==> src/rtl/booth_seq_ctrl.sv <==
// booth_seq_ctrl: control FSM for the iterative radix-2 Booth multiplier.
//
// Sequences operand load, one TEST/SHIFT pair per Booth iteration, and a
// one-cycle DONE. The 3-bit T-flip-flop iteration counter lives outside this
// block: it is cleared by cnt_clr, advanced by count_up, and its value is read
// back on count to spot the last iteration.
//
// Ports:
//   clk      in   system clock, rising edge
//   reset    in   asynchronous active-high reset
//   start    in   request a new multiply (sampled in IDLE only)
//   q_lsb    in   Q[0] of the multiplier shift register
//   q_m1     in   Q[-1] Booth extension bit
//   count    in   iteration counter value (CNT_W bits)
//   abort    in   (BOOTH_ABORT_EN only) abandon the running operation
//   aborted  out  (BOOTH_ABORT_EN only) one-cycle pulse after an abort
//   count_up out  counter enable
//   cnt_clr  out  registered one-cycle counter clear
//   load     out  load operands, clear accumulator and Q[-1]
//   add      out  accumulator += multiplicand
//   sub      out  accumulator -= multiplicand
//   shift    out  arithmetic right shift of {A,Q,Q[-1]}
//   busy     out  high from LOAD through SHIFT
//   done     out  one-cycle completion pulse
//
// Optional feature: define BOOTH_ABORT_EN to add the abort/aborted ports.

module booth_seq_ctrl #(
  parameter int unsigned CNT_W  = 3,
  parameter int unsigned N_ITER = 8
) (
  input  logic             clk,
  input  logic             reset,
  input  logic             start,
  input  logic             q_lsb,
  input  logic             q_m1,
  input  logic [CNT_W-1:0] count,
`ifdef BOOTH_ABORT_EN
  input  logic             abort,
  output logic             aborted,
`endif
  output logic             count_up,
  output logic             cnt_clr,
  output logic             load,
  output logic             add,
  output logic             sub,
  output logic             shift,
  output logic             busy,
  output logic             done
);

  // Counter value seen during the final SHIFT (before its increment). With
  // N_ITER == 2**CNT_W the last increment simply wraps the counter to 0.
  localparam logic [CNT_W-1:0] LastCount = CNT_W'(N_ITER - 1);

  typedef enum logic [2:0] {StIdle, StLoad, StTest, StShift, StDone} state_e;

  state_e state_q, state_d;
  logic   load_q, clr_q, shift_q, busy_q, done_q;
  logic   abort_act;
  logic   in_test;

`ifdef BOOTH_ABORT_EN
  logic aborted_q;
  // busy_q is high exactly in LOAD/TEST/SHIFT, the states an abort may cancel.
  assign abort_act = abort & busy_q;
  assign aborted   = aborted_q;
`else
  assign abort_act = 1'b0;
`endif

  always_comb begin
    state_d = state_q;
    unique case (state_q)
      StIdle:  if (start) state_d = StLoad;
      StLoad:  state_d = StTest;
      StTest:  state_d = StShift;
      StShift: state_d = (count == LastCount) ? StDone : StTest;
      StDone:  state_d = StIdle;
      default: state_d = StIdle;
    endcase
    if (abort_act) state_d = StIdle;
  end

  // State plus registered Moore outputs, all decoded from the next state so
  // they line up with the state they belong to.
  always_ff @(posedge clk or posedge reset) begin
    if (reset) begin
      state_q   <= StIdle;
      load_q    <= 1'b0;
      clr_q     <= 1'b0;
      shift_q   <= 1'b0;
      busy_q    <= 1'b0;
      done_q    <= 1'b0;
`ifdef BOOTH_ABORT_EN
      aborted_q <= 1'b0;
`endif
    end else begin
      state_q   <= state_d;
      load_q    <= (state_d == StLoad);
      clr_q     <= (state_d == StLoad);
      shift_q   <= (state_d == StShift);
      busy_q    <= (state_d == StLoad) || (state_d == StTest) || (state_d == StShift);
      done_q    <= (state_d == StDone);
`ifdef BOOTH_ABORT_EN
      aborted_q <= abort_act;
`endif
    end
  end

  // add/sub must see the Q bits of the current cycle (Q is loaded on the edge
  // that enters TEST), so they are decoded combinationally; pairs 10/01 are
  // mutually exclusive, so add and sub can never both be high.
  assign in_test  = (state_q == StTest) & ~abort_act;
  assign add      = in_test & ~q_lsb & q_m1;
  assign sub      = in_test & q_lsb & ~q_m1;
  assign shift    = shift_q & ~abort_act;
  assign count_up = shift_q & ~abort_act;
  assign load     = load_q;
  assign cnt_clr  = clr_q;
  assign busy     = busy_q;
  assign done     = done_q;

endmodule

==> config.mk <==
export PLATFORM = asap7
export DESIGN_NAME = booth_seq_ctrl
export DESIGN_NICKNAME = d
export VERILOG_FILES = /design/src/rtl/booth_seq_ctrl.sv
export SDC_FILE = /design/constraint.sdc
export NUM_CORES = 1
export LEC_CHECK = 0
export BUFFER_PORTS_ARGS = -buffer_cell BUFx4_ASAP7_75t_R
export CORE_AREA = 1 1 5.1 5.3
export CORNER = WC
export CTS_CLUSTER_SIZE = 30
export DETAILED_ROUTE_END_ITERATION = 8
export DIE_AREA = 0 0 6.1 6.3
export PLACE_DENSITY = 0.59
export SLEW_MARGIN = 5
export SYNTH_ARGS = -nofsm -noshare
export SYNTH_HDL_FRONTEND = slang
export SYNTH_SLANG_ARGS = --single-unit
==> constraint.sdc <==
# times in ps, capacitances in fF
create_clock -name clk -period 400 [get_ports clk]
set_input_delay 60 -clock clk [delete_from_list [all_inputs] [get_ports clk]]
set_output_delay 60 -clock clk [all_outputs]
set_load 0.5 [all_outputs]
Yosys cells after proc, flatten, opt, wreduce, memory -nomap -nowiden

Cells that the tools add are included.

Output and inout bits: 8
Logic and storage cells: 25
Register bits after elaboration: 7

Multiplexer cells: 3
Reduce and logical (&&, ||, !) cells: 3
Equality and inequality tests: 8
Bitwise operators: 6

Operators by type and width:

| operator                                                         | number |
|---|---|
| 3-bit by 2-bit == test with 1-bit output (second input constant) | 4 |
| 3-bit one-hot mux with 4 select lines                            | 1 |
| 3-bit by 1-bit == test with 1-bit output (second input constant) | 2 |
| 3-bit == test (second input constant)                            | 2 |
| 3-bit two-way mux                                                | 2 |
| 1-bit AND                                                        | 4 |
| 3-bit logical NOT                                                | 1 |
| 1-bit logical OR                                                 | 2 |
| 1-bit NOT                                                        | 2 |

Longest topological paths before layout

Gate-level depths: netlist of the first run.

Word-level depth: 6
Depth in mapped cells: 4
Depth with buffers taken out: 3

Worst setup path after synthesis of the first run

No wires, ideal clock.

Kind: flip-flop to output port
From: register state_q[1]
To: output port add
Data arrival time: 226.8 ps
Setup slack: 113.2 ps
Cell stages (with the launch flop): 5
Data required time: 340.0 ps
Cells stage by stage: DFFASRHQNx1 INVx1 AND3x1 BUFx2 AND3x1

Longest elaborated chain between the ends: 3

Ends and longest elaborated chain:

| item                                     | line | source |
|---|---|---|
| from (decl)                              | 58   | `state_e state_q, state_d;` |
| from (signal assigned)                   | 89   | `state_q <= StIdle;` |
| from (signal assigned)                   | 99   | `state_q <= state_d;` |
| 3-bit by 2-bit == test with 1-bit output | 114  | `assign in_test = (state_q == StTest) & ~abort_act;` |
| 1-bit AND (2 in a row)                   | 115  | `assign add = in_test & ~q_lsb & q_m1;` |
| to (decl)                                | 45   | `output logic add,` |

Every way passes these cells.

Final worst setup path of the first run

Ends and elaborated chain as after synthesis.

==> results of run 1 <==
[worst reg2reg max path: cells and delay by family, from the launching register on]
kind               cells  stage delay [ps]
DFF                    1              112
and+or+nand+nor        1               75
AOI/OAI and AO/OA      1               61
[final timing paths]
path,depth (start not counted),from,slack (ps),endpoint
worst min register to register,1,state_q[1],110,cnt_clr
min in group clk,2,start,47,cnt_clr
worst max-delay path,4,state_q[1],29,add
worst max register to register,2,state_q[0],143,busy
worst min-delay path,2,reset,34,shift_q
max in group asynchronous,2,reset,344,state_q[2]
[layout make-up]
type / instances / area [um2]
sequential: 6 / 2.27
tie: 6 / 0.262
inverter: 9 / 0.394
clock buffer: 3 / 0.219
multi-input combinational: 11 / 1.06
fill: 95 / 9.78
timing repair buffer: 15 / 1.53
tap: 30 / 0.875
[cell families after synthesis]
logic type / synth area share [%]
buf+inv: 19.7
compound gates: 5.54
flops: 54.0
simple gates: 19.7
other cells: 1.04
[flip-flops by register name (all words and copies together) (netlist names)]
register,count
shift_q,1
cnt_clr,1
busy,1
state_q,3
[metal layers]
layer	vias up	part of all wire (%)	track usage [%]
M7	-	0	0
M6	0	0	0
M5	0	4.4	1.63
M4	8	22	3.67
M3	26	41	3.91
M2	152	31	4.68
M1	123	-	-
[power groups by stage]
| stage | Combinational [mW] | Clock, mW | Sequential (mW) |
|---|---|---|---|
| floorplan | 0.0177 | 0 | 0.0239 |
| global placement | 0.0221 | 0 | 0.0242 |
| detailed placement | 0.0223 | 0 | 0.0243 |
| CTS | 0.0223 | 0.0107 | 0.0241 |
| global route | 0.0233 | 0.0113 | 0.0246 |
| finish | 0.0220 | 0.0107 | 0.0241 |
[layout by cell type, fill, tap and decap left out, drive strengths merged]
| master | instances |
|---|---|
| AND4 | 1 |
| DFFASRHQN | 6 |
| TIEHI | 6 |
| OR4 | 1 |
| NAND2 | 2 |
| INV | 9 |
| NOR2 | 1 |
| AND3 | 4 |
| OA211 | 2 |
| BUF | 18 |
==> impl_results.md, run 1 <==
- Reg clk slew, reported paths: 19 ps
- Period minus WS final: 371 ps
- Die height: 6.30 um
- NetSw: 0.0157 mW
- Final instance area: 6.62 um2
- Main synth FF type: DFFASRHQNx1
- TNS Setup: 0 ps
- Die Wd: 6.10 um
- Pins over their slew limit: 0
- Static leakage: 69.8 nW
- Wl on M2: 21 um
- Row Count: 15
- Measured slew at the worst slew-check pin: 76.5 ps
- Placed insts: 77
- Starting Density: 25.7%
- DIE AREA: 38.4 um2
- WS Path Type: flop to primary output
- PostCTS Resize Cnt: 0
- Root Buffer: BUFx2
- Core area: 16.4 um2
- Syn Inst Count: 32
- Internal: 0.0410 mW
- Iter 0 DRT Violations: 1
- Area grow syn2layout: 57.1%
- Yosys top cell area share: 54.0%
- Dpl ws: 89.0 ps
- M3 WL: 28 um
- Maximum vdd drop: 0.00244 V
- Number of inserted diodes: 0
- Final hold vios: 0
- Worst path required time: 340 ps
- Flop pwr share: 42.5%
- Clock buffer depth: 2
- Avg Synthesized Cell Area: 0.132 um2
- Status: completed
- Total global-route track usage: 2.70%
- Power, Total: 0.0568 mW
- Fmax: 2.70 GHz
- Share of layout cells above drive strength 1: 42.0%
- Top-count cell post-synth: INVx1
- Crit path DAT: 311 ps
- Io pins: 16
- Synth area leaders: DFFASRHQNx1, INVx1, BUFx2
- Final wirelength: 68 um
- Cell repeated most along the worst path: AND3x1
- CP startpoint kind: flop
- Buffers & Inverters on Critical Path: 2
- Netlist Area Pre-Place: 4.21 um2
- CP max-delay cell: DFFASRHQNx1
- DRC viols: 0
- Hold/Removal Path Class: primary input to asynchronous set/reset pin
- Final core utilization: 40.4%
- Clk sink count: 6
- Inserted Clock Buffers: 3
- Number of global-route vias before repair: 312
- Slew headroom: 76.1%
- Largest net degree at the start of global routing: 7
- Distinct cells, synth: 12
- Asr flop ratio synth: 100%
- Leading area contributor after synthesis: DFFASRHQNx1
- Via count: 309
- Worst path max stage delay: 109 ps
- Postcts setup bufs: 0
- Net Sw Frac: 27.7%
- Max_cap viols: 0
- Vias/cell: 3.86
- First-pass GRT wire length: 121 um
- Gp weighted congestion: 0.461
- Clock Latency Late Sink: 52 ps
- RSZ-0062 raised after global routing: false
- Post-CTS Hold Fix Bufs: 0
- CTS tree: done
- Crit-path cells: INVx1 -> AND3x1 -> AND3x1 -> BUFx4
- I/O Buffers: 15
- Routed WL per cell: 0.850 um
- Fin crit share: 92.6%
- H-tree depth: 1
- Finished Layout Cells: 80
- M4 wire length: 15 um
- First-pass DRT Iterations: 2
- Sequential area share after synthesis: 54.0%
- Crit end category: primary output
- Nets: 60
- Antenna viol nets, final: 0
- Final setup fails: 0
- Post-synth top cells: INVx1, DFFASRHQNx1, BUFx2
- Clock skew: 2.48 ps
- Hpwl dp: 60.2 um
- Post-route setup slack: 29.5 ps
- Delay-heaviest family, CP: flip-flops
- Max FO, Critical Path: 4
- Yosys reg bits: 6
- Synth warn: 1
- Comb pwr share: 38.7%
- Overflow after GRT: 0
- Worst hold slack: 34.4 ps
- Pwr per Cell Area: 8570 mW/mm2
- Clock network power share: 18.8%
- Cell Area, Placed: 6.40 um2
(Power assumes the default switching activity.)
==> run 2, diff against run 1 <==
- CTS_CLUSTER_DIAMETER: default -> 25
- REMOVE_ABC_BUFFERS: default -> 1
==> run 2 against run 1 <==
Register-to-register slack worse by 2 ps. Clock skew hardly changed. Sequential share of layout area stayed put. Clock-buffer cell count stayed put.
==> impl_results.md, run 2 (synthesis gave the netlist of run 1 again) <==
- Status: completed
- Measured slew at the worst slew-check pin: 77.8 ps (+1.31 ps)
- Share of layout cells above drive strength 1: 42.0% (unchanged)
- Fin crit share: 93.8% (+1.1 points)
- Total global-route track usage: 2.83% (+0.13 points)
- Worst path required time: 340 ps (about the same)
- Clock skew: 2.46 ps (-0.0235 ps)
- Crit-path cells: INVx1 -> AND3x1 -> AND3x1 -> BUFx4
- WS Path Type: flop to primary output
- Multi-input logic area: 1.06 um2 (unchanged)
- Reg clk slew, reported paths: 18 ps (about the same)
- First-pass GRT wire length: 128 um (+5.8%)
- Final core utilization: 40.4% (unchanged)
- Placed insts: 77 (unchanged)
- DIE AREA: 38.4 um2 (unchanged)
- Pins over their slew limit: 0 (unchanged)
- Static leakage: 69.8 nW (unchanged)
- Clock network power share: 18.3% (-0.5 points)
- I/O Buffers: 15 (unchanged)
- Row Count: 15 (unchanged)
- Core area: 16.4 um2 (unchanged)
- Post-CTS Hold Fix Bufs: 0 (unchanged)
- Number of global-route vias before repair: 322 (+3.2%)
- Routed WL per cell: 0.888 um (+4.4%)
- Hold/Removal Path Class: primary input to asynchronous set/reset pin
- Buffers & Inverters on Critical Path: 2 (unchanged)
- Maximum vdd drop: 0.00262 V (+7.4%)
- CP startpoint kind: flop
- Final wirelength: 71 um (+4.4%)
- Final setup fails: 0 (unchanged)
- First-pass DRT Iterations: 2 (unchanged)
- Via count: 304 (-1.6%)
- Max FO, Critical Path: 4 (unchanged)
- Crit end category: primary output
- Largest net degree at the start of global routing: 7 (unchanged)
- Comb pwr share: 38.9% (+0.2 points)
- Delay-heaviest family, CP: flip-flops
- Clock Latency Late Sink: 51 ps (about the same)
- Fmax: 2.67 GHz (-1.2%)
- Dpl ws: 84.7 ps (-4.31 ps)
- Gp weighted congestion: 0.459 (-0.46%)
- Max reg flops: 3 (unchanged)
- Period minus WS final: 375 ps (+4.55 ps)
- Cell repeated most along the worst path: AND3x1
- H-tree depth: 1 (unchanged)
- Worst path max stage delay: 110 ps (about the same)
- Top reg by flops: state_q
- Iter 0 DRT Violations: 1 (unchanged)
- Crit path DAT: 315 ps (+5 ps)
- NetSw: 0.0157 mW (+0.22%)
- PostCTS Resize Cnt: 0 (unchanged)
- RSZ-0062 raised after global routing: false
- Antenna viol nets, final: 0 (unchanged)
- Starting Density: 25.7% (unchanged)
- Number of inserted diodes: 0 (unchanged)
- Io pins: 16 (unchanged)
- Nets: 60 (unchanged)
- Die height: 6.30 um (unchanged)
- Vias/cell: 3.80 (-1.6%)
- TNS Setup: 0 ps (unchanged)
- Overflow after GRT: 0 (unchanged)
- Power, Total: 0.0568 mW (about the same)
- Die Wd: 6.10 um (unchanged)
- Most frequent cells in the layout: BUFx4, INVx1, DFFASRHQNx1, TIEHIx1
- Root Buffer: BUFx2
- Hpwl dp: 62.9 um (+4.5%)
- CTS tree: done
- Slew headroom: 75.7% (-0.41 points)
- Clk sink count: 6 (unchanged)
- Internal: 0.0410 mW (about the same)
- Finished Layout Cells: 80 (unchanged)
- DRC viols: 0 (unchanged)
- Flop pwr share: 42.8% (+0.3 points)
- Filler Cell Count: 91 (-4.2%)
- Pwr per Cell Area: 8580 mW/mm2 (about the same)
- Inserted Clock Buffers: 3 (unchanged)
- Register Area: 2.27 um2 (unchanged)
- Postcts setup bufs: 0 (unchanged)
- Post-route setup slack: 24.9 ps (-4.55 ps)
- CP max-delay cell: DFFASRHQNx1
- Clock buffer depth: 2 (unchanged)
- Commonest non-fill, non-tap cell in the layout: BUFx4
- Area grow syn2layout: 57.1% (unchanged)
- Net Sw Frac: 27.7% (+0.043 points)
- Final hold vios: 0 (unchanged)
- Max_cap viols: 0 (unchanged)
run 2: path summary, 6_finish.rpt:
| kind | from | to | slack [ps] | cells after the start |
|---|---|---|---|---|
| worst max-delay path | state_q[1] | sub | 25 | 4 |
| worst min-delay path | reset | state_q[2] | 36 | 2 |
| worst max register to register | state_q[0] | busy | 141 | 2 |
| worst min register to register | state_q[1] | cnt_clr | 114 | 1 |
| max in group asynchronous | reset | cnt_clr | 342 | 2 |
| min in group clk | start | cnt_clr | 49 | 2 |
run 2: power by group through the flow:
stage	clock [mW]	sequential (mW)	combinational (mW)
2_1_floorplan	0	0.0239	0.0110
3_3_place_gp	0	0.0245	0.0220
3_5_place_dp	0	0.0246	0.0223
4_1_cts	0.0107	0.0244	0.0223
5_1_grt	0.0114	0.0247	0.0233
6_report	0.0104	0.0243	0.0221
run 2: per-layer routing:
metal	global-route usage [%]	routed length, um
M4	1.95	12
M3	4.96	30
M2	4.14	20
M5	3.16	7
M6	0	0
M7	0	0
run 2: area by class of cell:
class / count / share of cell area (%)
clock buffers: 3 / 3.30
multi-input cells: 11 / 16.1
well taps: 30 / 13.2
inverters: 9 / 5.95
repair buffers: 15 / 23.1
tie cells: 6 / 3.96
flip-flops and latches: 6 / 34.4
run 2: per-stage QoR:
stage          hold WS, ps  cell area (um2)
6_report              35.7             6.62
5_1_grt               33.8             6.62
4_1_cts               35.5             6.62
3_5_place_dp          96.1             6.40
3_3_place_gp          94.3             6.40
2_1_floorplan         51.0             3.99
